$ cat config.mk
export PLATFORM = asap7
export DESIGN_NAME = bcd_counter_ctrl
export DESIGN_NICKNAME = d
export VERILOG_FILES = /design/src/rtl/bcd_ctrl_pkg.sv /design/src/rtl/bcd_digit.sv /design/src/rtl/bcd_counter_ctrl.sv
export SDC_FILE = /design/constraint.sdc
export NUM_CORES = 1
export LEC_CHECK = 0
export BUFFER_PORTS_ARGS = -buffer_cell BUFx2_ASAP7_75t_R
export CORE_ASPECT_RATIO = 0.7
export CORE_MARGIN = 1
export CORE_UTILIZATION = 51
export CORNER = TC
export DETAILED_ROUTE_END_ITERATION = 8
export PLACE_DENSITY = 0.79
export SLEW_MARGIN = 20
export SYNTH_ARGS = -nofsm -noshare
export SYNTH_HDL_FRONTEND = slang
export SYNTH_SLANG_ARGS = --single-unit
$ cat constraint.sdc
# times in ps, capacitances in fF
create_clock -name clk -period 492 [get_ports clk]
set_clock_uncertainty 15 [all_clocks]
set_input_delay 98.4 -clock clk [delete_from_list [all_inputs] [get_ports clk]]
set_output_delay 98.4 -clock clk [all_outputs]
set_load 2 [all_outputs]
$ cat src/rtl/bcd_ctrl_pkg.sv
// Shared types and helpers for the multi-digit BCD counter controller.
// Saturation instead of wrap-around is selected by defining BCD_SAT_EN.
package bcd_ctrl_pkg;

    typedef enum logic [1:0] {
        IDLE  = 2'd0,
        RUN   = 2'd1,
        PAUSE = 2'd2,
        DONE  = 2'd3
    } state_t;

    localparam logic [3:0] BCD_MAX = 4'd9;
    localparam logic [3:0] BCD_MIN = 4'd0;

    function automatic logic [3:0] bcd_clamp(input logic [3:0] d);
        logic [3:0] r;
        if (d > BCD_MAX) r = BCD_MAX;
        else             r = d;
        return r;
    endfunction

    // One decade step with 9->0 / 0->9 wrap; inputs are always legal BCD.
    function automatic logic [3:0] bcd_next(input logic [3:0] d, input logic up);
        logic [3:0] r;
        if (up) begin
            if (d >= BCD_MAX) r = BCD_MIN;
            else              r = d + 4'd1;
        end else begin
            if (d == BCD_MIN) r = BCD_MAX;
            else              r = d - 4'd1;
        end
        return r;
    endfunction

endpackage

$ cat src/rtl/bcd_digit.sv
// Single decade counter stage; term flags the digit that passes a carry/borrow on.
module bcd_digit
    import bcd_ctrl_pkg::*;
(
    input  logic       clk,
    input  logic       rst,
    input  logic       en,
    input  logic       x,
    input  logic       ld,
    input  logic [3:0] ld_val,
    output logic [3:0] q,
    output logic       term
);

    // Digit register; a load wins over a step so clear/load suppresses the tick.
    always_ff @(posedge clk or posedge rst) begin
        if (rst)      q <= BCD_MIN;
        else if (ld)  q <= bcd_clamp(ld_val);
        else if (en)  q <= bcd_next(q, x);
        else          q <= q;
    end

    assign term = x ? (q == BCD_MAX) : (q == BCD_MIN);

endmodule

$ cat src/rtl/bcd_counter_ctrl.sv
// Multi-digit BCD up/down counter with run control, prescaler and target match.
// Define BCD_SAT_EN to saturate at all-9s/all-0s instead of wrapping.
module bcd_counter_ctrl
    import bcd_ctrl_pkg::*;
#(
    parameter int DIGITS = 4,
    parameter int DIV    = 1
) (
    input  logic                  clk,
    input  logic                  rst,
    input  logic                  start,
    input  logic                  stop,
    input  logic                  clr,
    input  logic                  x,
    input  logic                  load,
    input  logic [4*DIGITS-1:0]   load_val,
    input  logic [4*DIGITS-1:0]   target,
    output logic [4*DIGITS-1:0]   count,
    output logic                  z,
    output logic                  done,
    output logic                  busy
);

    localparam int            PW       = (DIV > 1) ? $clog2(DIV) : 1;
    localparam logic [PW-1:0] PRE_LAST = PW'(DIV - 1);

    state_t                state_r, state_s;
    logic [PW-1:0]         pre_r, pre_s;
    logic                  z_r, done_r, busy_r;
    logic [DIGITS-1:0]     term_s, en_s;
    logic [4*DIGITS-1:0]   q_s, next_s;
    logic                  tick_s, step_s, all_term_s, sat_s, match_s, ld_s;

    assign tick_s     = (state_r == RUN) && (pre_r == PRE_LAST);
    assign step_s     = tick_s && !clr && !load && !stop;
    assign all_term_s = &term_s;
    assign ld_s       = clr | load;
    assign match_s    = (next_s == target);

`ifdef BCD_SAT_EN
    assign sat_s = all_term_s;
`else
    assign sat_s = 1'b0;
`endif

    // Digit chain: a digit steps only when every lower digit is at its terminal value.
    for (genvar i = 0; i < DIGITS; i++) begin : g_digit
        if (i == 0) begin : g_lsd
            assign en_s[i] = step_s && !sat_s;
        end else begin : g_upper
            assign en_s[i] = step_s && !sat_s && (&term_s[i-1:0]);
        end

        assign next_s[4*i +: 4] = en_s[i] ? bcd_next(q_s[4*i +: 4], x) : q_s[4*i +: 4];

        bcd_digit u_digit (
            .clk    (clk),
            .rst    (rst),
            .en     (en_s[i]),
            .x      (x),
            .ld     (ld_s),
            .ld_val (clr ? BCD_MIN : load_val[4*i +: 4]),
            .q      (q_s[4*i +: 4]),
            .term   (term_s[i])
        );
    end

    // Next state; an ineffective stop lets a simultaneous start through.
    always_comb begin
        state_s = state_r;
        if (clr || load)                          state_s = IDLE;
        else if (stop && (state_r == RUN))        state_s = PAUSE;
        else if (start && (state_r != RUN))       state_s = RUN;
        else if (step_s && (match_s || sat_s))    state_s = DONE;
        else                                      state_s = state_r;
    end

    // Prescaler: restarts on entry from IDLE/DONE, keeps its phase across a pause.
    always_comb begin
        pre_s = pre_r;
        if (clr || load) begin
            pre_s = {PW{1'b0}};
        end else if (state_r == RUN) begin
            if (tick_s) pre_s = {PW{1'b0}};
            else        pre_s = pre_r + PW'(1);
        end else if (start && (state_r != PAUSE)) begin
            pre_s = {PW{1'b0}};
        end else begin
            pre_s = pre_r;
        end
    end

    // Control state and registered status pulses.
    always_ff @(posedge clk or posedge rst) begin
        if (rst) begin
            state_r <= IDLE;
            pre_r   <= {PW{1'b0}};
            z_r     <= 1'b0;
            done_r  <= 1'b0;
            busy_r  <= 1'b0;
        end else begin
            state_r <= state_s;
            pre_r   <= pre_s;
            z_r     <= step_s && all_term_s;
            done_r  <= step_s && match_s;
            busy_r  <= (state_s == RUN);
        end
    end

    assign count = q_s;
    assign z     = z_r;
    assign done  = done_r;
    assign busy  = busy_r;

endmodule

==> results of run 1 <==
[cells by family (layout without fill, tap and decap cells)]
family | Yosys count | after routing | share of synthesized area [%]
and+or+nand+nor | 126 | 126 | 32.11
AOI/OAI and AO/OA | 95 | 95 | 29.87
other | 1 | 21 | 0.1158
DFF | 21 | 21 | 21.07
xor gates and xnor gates | 17 | 17 | 7.256
buffers and inverters | 60 | 157 | 9.572
[Yosys cell counts, types with 3 or more instances]
master	instances
AND2x2	14
AND3x1	21
AND4x1	12
AO211x2	3
AO21x1	21
AO221x1	3
AO22x1	6
AO32x1	12
AOI21x1	7
BUFx2	16
BUFx3	5
DFFASRHQNx1	21
INVx1	34
NAND2x1	17
NOR2x1	13
NOR3x1	3
OA211x2	6
OA21x2	19
OA31x2	3
OAI21x1	7
OR2x2	5
OR3x1	17
OR4x1	8
OR5x1	9
XOR2x2	14
[power breakdown]
group	switching [uW]	total [uW]	internal [uW]	leakage, uW
sequential	3.47	37.9	34.5	0.00316
clock	17.0	31.8	14.8	0.000512
combinational	41.0	83.0	41.9	0.0380
[final cells by class]
class	count	area (sq um)	share of cell area, %
multi-input combinational	238	26.16	54.05
tap	52	1.516	3.133
inverter	36	1.604	3.314
sequential	21	7.961	16.45
clock buffer	4	0.4228	0.8738
tie	21	0.9185	1.898
timing repair buffer	117	9.812	20.28
[stage by stage]
step	total power, uW	area [sq um]	instances	setup TNS (ps)
finish	152.7	48.39	489	0
global route	157.3	48.39	489	0
CTS	151.9	48.39	489	0
detailed placement	121.0	47.97	485	-59.25
global placement	119.9	47.97	485	-48.63
floorplan	95.19	38.71	340	0
[registers in the layout (all words and copies together) (netlist names)]
register           cells
g_digit.u_digit.q     16
state_r                2
busy                   1
done                   1
z                      1
[worst paths after layout]
check	to	slack, ps
worst max-delay path	state_r[1]$_DFF_PP0_	11
worst min-delay path	g_digit[1].u_digit.q[3]$_DFF_PP0_	51
worst max register to register	state_r[1]$_DFF_PP0_	11
worst min register to register	z$_DFF_PP0_	71
max in group asynchronous	g_digit[2].u_digit.q[3]$_DFF_PP0_	351
min in group asynchronous	g_digit[1].u_digit.q[1]$_DFF_PP0_	77
[placed cells by master (no fill, tap or decap), types with 5 or more instances in the layout]
| cell type | instances |
|---|---|
| AND2x2 | 14 |
| OR2x2 | 5 |
| OAI21x1 | 7 |
| BUFx6f | 7 |
| OR5x1 | 9 |
| INVx1 | 34 |
| AO32x1 | 12 |
| AND3x1 | 21 |
| AND4x1 | 12 |
| BUFx2 | 60 |
| AO22x1 | 6 |
| BUFx3 | 53 |
| NAND2x1 | 17 |
| OA211x2 | 6 |
| XOR2x2 | 14 |
| NOR2x1 | 13 |
| AOI21x1 | 7 |
| OA21x2 | 19 |
| DFFASRHQNx1 | 21 |
| AO21x1 | 21 |
| TIEHIx1 | 21 |
| OR3x1 | 17 |
| OR4x1 | 8 |
[metal layers]
metal	share of wire [%]	global-route usage, %
M2	37	28.52
M3	44	19.42
M4	17	3.549
M5	2.4	1.903
M6	0	0
M7	0	0
==> impl_metrics.toml, run 1 <==
[timing]
hold-worst-slack_ps = 51.20
setup_viol = 0
period_needed_ps = 480.6
report.final.slew_viol_count = 0
fin_crit_sh_pct = 97.67
finalHoldViolations = 0
setup_ws_ps = 11.44
maxSlewHeadroom_pct = 38.92
max_slew.worst_pin.slew_ps = 195.4
rsz0062_at_grt = "no"
fmax_mhz = 2081

[worst_setup_path]
path_buf_inv = 1
cp.arrival_ps = 503
crit_top_cell = "OR5x1"
r2r_cells = 11
crit_start = "g_digit[0].u_digit.q[0]$_DFF_PP0_"
cp.depth = 11
worstSetupStartpointType = "flip-flop"
worstSetupEndpointType = "flip-flop"
crit_family = "simple AND/OR/NAND/NOR gates"
required_ps = 514
path_cells = "OR2x4, OA21x2, BUFx3, OR2x2, AND2x2, OR4x1, OR5x1, OR5x1, OR5x1, AO21x1, AOI21x1"
timing.rr.start = "g_digit[0].u_digit.q[0]$_DFF_PP0_"
crit_slowest_cell = "DFFASRHQNx1"
slowest_delay_ps = 84
worstSetupPathType = "reg2reg"
crit_path_max_fanout = 5

[finish]
n_antenna_cell = 0
area_growth_pct = 28.10
fin_util_pct = 67.19
fin_nets = 477
drive_gt1_share_pct = 45.08
fill_cells = 397

[min_path]
hold_class = "in2reg"
hold_path.startpoint = "load_val[7]"
holdPathStages = 2

[yosys]
ys_ff_latch = 21
syn_avg_cell_area_sq_um = 0.1181
netlist_instances = 320
synth_top_area_share_pct = 21.07
synth.distinct_cells = 42
ys_seq_area_share_pct = 21.07
yosys.area.top_type = "DFFASRHQNx1"
synthTopCellsByArea = "DFFASRHQNx1, XOR2x2, OA21x2, AND3x1, AO21x1"
synth_ff_type = "DFFASRHQNx1"
yosysWarnings = 1
async_flop_share_pct = 100.0
syn_area_sq_um = 37.78

[drt]
vias = 3742
ant_nets = 0
viasPerCell = 7.652
drt_iter0_drc = 118
drc = 0
wirelength_m2_um = 378
route.m3.wl_um = 451
wl_per_cell_um = 2.115
drt-total-wl_um = 1034
wl_m4_um = 178
drt_pass1_iterations = 4

[clock_tree]
clock-sinks = 21
root_buffer = "BUFx2"
clk_path_buf_depth = 2
tritoncts = "built"
path_clk_slew_ps = 41
cts_buffers = 3
cts_setup_buffers = 0
clock_latency_ps = 50
cts_resized = 0
h-tree-depth = 1
holdBufCountCts = 0

[floorplan]
start_util_pct = 52.45
die_y_um = 9.200
core-area_sq_um = 72.03
rows = 26
die-width_um = 12.29
io-pin-count = 58
dieArea_sq_um = 113.0

[placement]
gp_congestion = 0.6192
hpwlAfterDp_um = 849.1
place_ws_ps = -31.77
port_buffers = 57

[power_and_ir_drop]
leakage_uw = 0.04166
powerDensity_nw_per_um2 = 3156
ir_worst_vdd_v = 0.001505

[grt]
gr-total-overflow = 0
grt_pass1_vias = 3332
grt_pass1_wl_um = 1614
grt_max_degree = 22
grt_use_total_pct = 10.93

[job]
max_cap_viol_count = 0

[run_status]
status = "finished clean"
(Power assumes the default switching activity.)
==> run 2, diff against run 1 <==
--- a/config.mk
+++ b/config.mk
@@ -7,12 +7,10 @@
 export LEC_CHECK = 0
 export BUFFER_PORTS_ARGS = -buffer_cell BUFx2_ASAP7_75t_R
 export CORE_ASPECT_RATIO = 0.7
-export CORE_MARGIN = 1
-export CORE_UTILIZATION = 51
+export CORE_UTILIZATION = 35
 export CORNER = TC
 export DETAILED_ROUTE_END_ITERATION = 8
-export PLACE_DENSITY = 0.79
-export SLEW_MARGIN = 20
+export SLEW_MARGIN = 40
 export SYNTH_ARGS = -nofsm -noshare
 export SYNTH_HDL_FRONTEND = slang
 export SYNTH_SLANG_ARGS = --single-unit
==> run 2 against run 1 <==
Against the previous run: combinational power is 2% higher; maximum frequency grew 1.2%; clock power increased by 15%; register-to-register slack better by 6 ps; die area increased by 36%; sequential power increased by 3%; cell count is 4.5% higher; sequential cell count unchanged; routed wire length up 2.7%; non-clock buffer count is 12 higher; hold slack worse by 9.1 ps; critical path depth down 1; critical path type unchanged; largest cell class unchanged.
==> impl_metrics.toml, run 2 (same netlist as run 1, synthesis figures left out) <==
[finish]
seq_area_sq_um = 7.961
n_antenna_cell = 0
final_common_cell = "BUFx3"
area_growth_pct = 32.11
fill_cells = 594
largest_registers = "g_digit.u_digit.q x16, state_r x2"
largest-register = "g_digit.u_digit.q"
drive_gt1_share_pct = 46.55
largest_reg_flops = 16
layout_common_cells = "BUFx3, BUFx2, INVx1"
multi_input_area_sq_um = 26.16
fin_nets = 489

[floorplan]
die-width_um = 14.42
dieArea_sq_um = 154.1
rows = 31
core-area_sq_um = 103.5
die_y_um = 10.69
io-pin-count = 58
start_util_pct = 36.50

[timing]
finalHoldViolations = 0
fin_crit_sh_pct = 96.52
max_slew.worst_pin.slew_ps = 88.39
timing.setup.tns_ps = 0
maxSlewHeadroom_pct = 72.38
fmax_mhz = 2106
setup_viol = 0
setup_ws_ps = 17.15
rsz0062_at_grt = "no"
period_needed_ps = 474.9
report.final.slew_viol_count = 0

[drt]
drt_iter0_drc = 144
drt_pass1_iterations = 4
vias = 3686
drc = 0
drt-total-wl_um = 1062
wl_per_cell_um = 2.078
viasPerCell = 7.213
ant_nets = 0

[worst_setup_path]
worstSetupPathType = "reg2reg"
worstSetupStartpointType = "flip-flop"
crit_path_max_fanout = 6
required_ps = 516
worstSetupEndpointType = "flip-flop"
cp.arrival_ps = 499

[power_and_ir_drop]
swShare_pct = 38.43
internal_power_uw = 98.67
switchingPower_uw = 61.62
leakage_uw = 0.04348
powerDensity_nw_per_um2 = 3213
ir_worst_vdd_v = 0.001333
pwr-share-seq_pct = 24.4
combPwrFrac_pct = 52.8
pwr-share-clk_pct = 22.8

[clock_tree]
h-tree-depth = 1
clock_latency_ps = 54
clock-sinks = 21
clk_path_buf_depth = 2
root_buffer = "BUFx4"
path_clk_slew_ps = 25
tritoncts = "built"
cts_buffers = 3

[placement]
gp_congestion = 0.5796
port_buffers = 57
hpwlAfterDp_um = 882.1
place_ws_ps = -34.72

[min_path]
hold_class = "in2async"

[grt]
grt_pass1_wl_um = 1665
gr-total-overflow = 0
grt_use_total_pct = 8.462
grt_pass1_vias = 3334
grt_max_degree = 17

[run_status]
status = "finished clean"

[job]
max_cap_viol_count = 0
==> run 2: cell count changes in the layout (fill, tap and decap cells not counted), sizes merged <==
| cell | previous run | this run |
|---|---|---|
| BUF | 121 | 133 |
==> run 2: worst paths after layout <==
path	start	slack, ps	depth (start not counted)	end
min in group clk	load_val[11]	51	2	g_digit[2].u_digit.q[3]$_DFF_PP0_
worst max-delay path	g_digit[1].u_digit.q[0]$_DFF_PP0_	17	10	state_r[1]$_DFF_PP0_
worst min register to register	g_digit[3].u_digit.q[1]$_DFF_PP0_	73	2	z$_DFF_PP0_
worst max register to register	g_digit[1].u_digit.q[0]$_DFF_PP0_	17	10	state_r[1]$_DFF_PP0_
worst min-delay path	rst	42	3	g_digit[1].u_digit.q[1]$_DFF_PP0_
max in group asynchronous	rst	353	5	g_digit[3].u_digit.q[0]$_DFF_PP0_
==> run 2: final cells by class <==
class	count	share of cell area (%)
inverter	36	3.214
multi-input combinational	238	52.41
timing repair buffer	129	21.94
tap	62	3.623
clock buffer	4	1.022
sequential	21	15.95
tie	21	1.840
==> run 2: worst max-delay path, stage by stage (launching register included) <==
cell         delay, ps
DFFASRHQNx1         89
BUFx3               34
OR3x1               44
AO21x1              35
OA21x2              28
AO221x1             34
OR5x1               43
OR5x1               49
OR5x1               46
AO21x1              28
AOI21x1             11
==> run 2: power groups by stage <==
| stage | logic (uW) | clock network, uW | registers (uW) |
|---|---|---|---|
| after detailed placement | 83.6 | 0 | 40.4 |
| final | 84.6 | 36.5 | 39.2 |
| after CTS | 83.9 | 37.0 | 39.3 |
| after floorplan | 58.4 | 0 | 36.8 |
| after global routing | 88.3 | 38.5 | 39.4 |
| after global placement | 82.6 | 0 | 40.3 |
==> run 2: metrics by stage <==
step | area (sq um) | util [%] | hold WS, ps | power [uW] | std cells
after floorplan | 38.71 | - | 68.14 | 95.19 | 340
after global placement | 48.84 | 47.19 | 73.03 | 122.9 | 503
after detailed placement | 49.25 | 47.58 | 73.93 | 123.9 | 506
after CTS | 49.76 | 48.08 | 42.13 | 160.2 | 510
after global routing | 49.91 | 48.22 | 41.58 | 166.2 | 511
final | 49.91 | 48.22 | 42.11 | 160.3 | 511
==> run 2: repair_timing <==
item,CTS,global route
setup buffers,0,1
resized for setup,0,0
hold buffers,0,0
setup endpoints to repair,0,1
==> run 2: routing by layer <==
layer	global-route usage [%]	vias to the layer above	part of all wire [%]	routed length (um)
M1	-	1405	-	-
M2	22.44	1961	43	458
M3	14.39	289	40	427
M4	2.808	31	14	146
M5	1.643	0	2.7	29
M6	0	0	0	0
M7	0	-	0	0
==> run 3, diff against run 2 <==
--- a/config.mk
+++ b/config.mk
@@ -5,6 +5,7 @@
 export SDC_FILE = /design/constraint.sdc
 export NUM_CORES = 1
 export LEC_CHECK = 0
+export ABC_AREA = 1
 export BUFFER_PORTS_ARGS = -buffer_cell BUFx2_ASAP7_75t_R
 export CORE_ASPECT_RATIO = 0.7
 export CORE_UTILIZATION = 35
==> run 3 against run 2 <==
Against the previous run: area after synthesis rose by 2.5%; synthesized cell count grew 5.9%; power is 9.8% lower; largest cell class unchanged.
==> impl_metrics.toml, run 3 <==
[run_status]
status = "finished clean"

[worst_setup_path]
cp.arrival_ps = 460
timing.rr.start = "g_digit[1].u_digit.q[1]$_DFF_PP0_"
crit_path_max_fanout = 8
r2r_cells = 11
required_ps = 515
worstSetupEndpointType = "flip-flop"
worstSetupStartpointType = "flip-flop"
reg2reg_to = "state_r[1]$_DFF_PP0_"
r2r_slack_ps = 55
worstSetupPathType = "reg2reg"

[drt]
maxUsedRoutingLayer = "M5"
drc = 0
ant_nets = 0
wl_per_cell_um = 1.873
route.m3.wl_um = 389
drt_iter0_drc = 48
wl_m4_um = 105
viasPerCell = 6.455
vias = 3092
wirelength_m2_um = 383
drt-total-wl_um = 897
drt_pass1_iterations = 3

[yosys]
syn_area_sq_um = 38.74
synth_ff_type = "DFFASRHQNx1"
yosysWarnings = 1
synth.distinct_cells = 35
async_flop_share_pct = 100.0
synth.most_common_cell = "INVx1"
netlist_instances = 339
ys_seq_area_share_pct = 20.55
synth_top_area_share_pct = 20.55
synthTopCellsByCount = "INVx1, NOR2x1, NAND2x1"
yosys.area.top_type = "DFFASRHQNx1"
syn_avg_cell_area_sq_um = 0.1143
synthTopCellsByArea = "DFFASRHQNx1, NOR2x1, OAI21x1, NAND2x1, AOI21x1"
ys_ff_latch = 21

[placement]
dpl.cell_count = 475
hpwlAfterDp_um = 771.5
gp_congestion = 0.5819
port_buffers = 57

[finish]
fin_util_pct = 42.30
layout_common_cells = "INVx1, BUFx2, NOR2x1, NAND2x1, OAI21x1"
largest_reg_flops = 16
fin_nets = 455
area_growth_pct = 18.18
largest_registers = "g_digit.u_digit.q x16, state_r x2"
stdcell_count = 479
n_antenna_cell = 0
largest-register = "g_digit.u_digit.q"
drive_gt1_share_pct = 26.27

[clock_tree]
clock-sinks = 21
cts_buffers = 3
clock_latency_ps = 53
holdBufCountCts = 0
cts_resized = 0
path_clk_slew_ps = 26
tritoncts = "built"
cts_setup_buffers = 0
clk_path_buf_depth = 2
h-tree-depth = 1
root_buffer = "BUFx4"

[power_and_ir_drop]
pwr-share-seq_pct = 27.2
pwr-share-clk_pct = 25.7
combPwrFrac_pct = 47.1
leakage_uw = 0.03264
swShare_pct = 45.01
switchingPower_uw = 65.07
powerDensity_nw_per_um2 = 3158
internal_power_uw = 79.48
ir_worst_vdd_v = 0.001359

[floorplan]
die-width_um = 14.57
rows = 32
dieArea_sq_um = 157.4
die_y_um = 10.80
io-pin-count = 58
core-area_sq_um = 108.2
start_util_pct = 35.79

[timing]
hold-worst-slack_ps = 33.69
timing.setup.tns_ps = 0
fin_crit_sh_pct = 88.73
period_needed_ps = 436.6
rsz0062_at_grt = "no"
maxSlewHeadroom_pct = 66.03
report.final.slew_viol_count = 0
fmax_mhz = 2291
max_slew.worst_pin.slew_ps = 108.7
setup_viol = 0
finalHoldViolations = 0

[job]
max_cap_viol_count = 0

[grt]
gr-total-overflow = 0
grt_max_degree = 16
grt_use_total_pct = 7.158
grt_pass1_wl_um = 1439
grt_pass1_vias = 2952

[min_path]
hold_class = "in2async"
-- run 3: cell types whose count changed after synthesis, sizes merged, moves of 17 or more --
cell,previous run,this run
NAND2,17,48
AOI21,7,26
OAI21,7,36
OA21,19,1
AND3,21,4
NOR2,13,55
OR3,17,0
INV,36,66
-- run 3: worst max path at each step --
| stage | to | slack, ps | startpoint | cells past startpoint |
|---|---|---|---|---|
| 2_1_floorplan | state_r[1]$_DFF_PP0_ | 68 | x | 12 |
| 3_3_place_gp | state_r[1]$_DFF_PP0_ | 19 | x | 12 |
| 3_5_place_dp | state_r[1]$_DFF_PP0_ | 10 | x | 12 |
| 4_1_cts | state_r[1]$_DFF_PP0_ | 55 | g_digit[0].u_digit.q[0]$_DFF_PP0_ | 12 |
| 5_1_grt | state_r[1]$_DFF_PP0_ | 38 | g_digit[0].u_digit.q[0]$_DFF_PP0_ | 12 |
| 6_report | state_r[1]$_DFF_PP0_ | 55 | g_digit[1].u_digit.q[1]$_DFF_PP0_ | 11 |
-- run 3: power by group through the flow --
stage / registers [uW] / clock network [uW] / logic (uW)
final: 39.3 / 37.2 / 68.1
after global routing: 39.7 / 38.5 / 71.6
after CTS: 39.4 / 37.4 / 68.3
after detailed placement: 40.4 / 0 / 68.0
after global placement: 40.3 / 0 / 67.4
after floorplan: 37.9 / 0 / 56.2
-- run 3: area by class of cell --
| cell class | instances | area, sq um |
|---|---|---|
| Fill cell | 589 | 62.46 |
| Multi-Input combinational cell | 239 | 26.55 |
| Sequential cell | 21 | 7.961 |
| Timing Repair Buffer | 64 | 4.913 |
| Inverter | 66 | 3.062 |
| Tap cell | 64 | 1.866 |
| Tie cell | 21 | 0.9185 |
| Clock buffer | 4 | 0.5103 |
-- run 3: logic make-up after synthesis --
kind of cell / after synthesis / synth area share, %
compound gates: 94 / 28.87
xor+xnor: 9 / 3.726
buf+inv: 78 / 10.80
flops: 21 / 20.55
other cells: 1 / 0.1129
simple gates: 136 / 35.94
-- run 3: metrics by stage --
step | total power [uW] | setup WS [ps] | instance area [sq um]
after detailed placement | 108.4 | 9.760 | 45.27
after global placement | 107.7 | 19.23 | 45.01
after floorplan | 94.09 | 68.39 | 39.61
final | 144.6 | 55.43 | 45.78
after global routing | 149.8 | 38.49 | 45.78
after CTS | 145.0 | 54.85 | 45.78
-- run 3: worst max-delay path: stages, from the launching register on --
cell and delay, ps:
DFFASRHQNx1 90, NAND2x1 39, NOR2x1 23, AOI21x1 21
NOR2x1 41, NAND3x2 50, AND2x4 30, NOR2x1 13
XOR2x2 40, NAND3x2 13, OAI21x1 19, AND2x4 22
-- run 3: metal layers --
metal / vias up / GRT usage, %
M7: - / 0
M6: 0 / 0
M5: 0 / 0.9613
M4: 23 / 2.978
M3: 189 / 13.10
M2: 1653 / 17.77
M1: 1227 / -
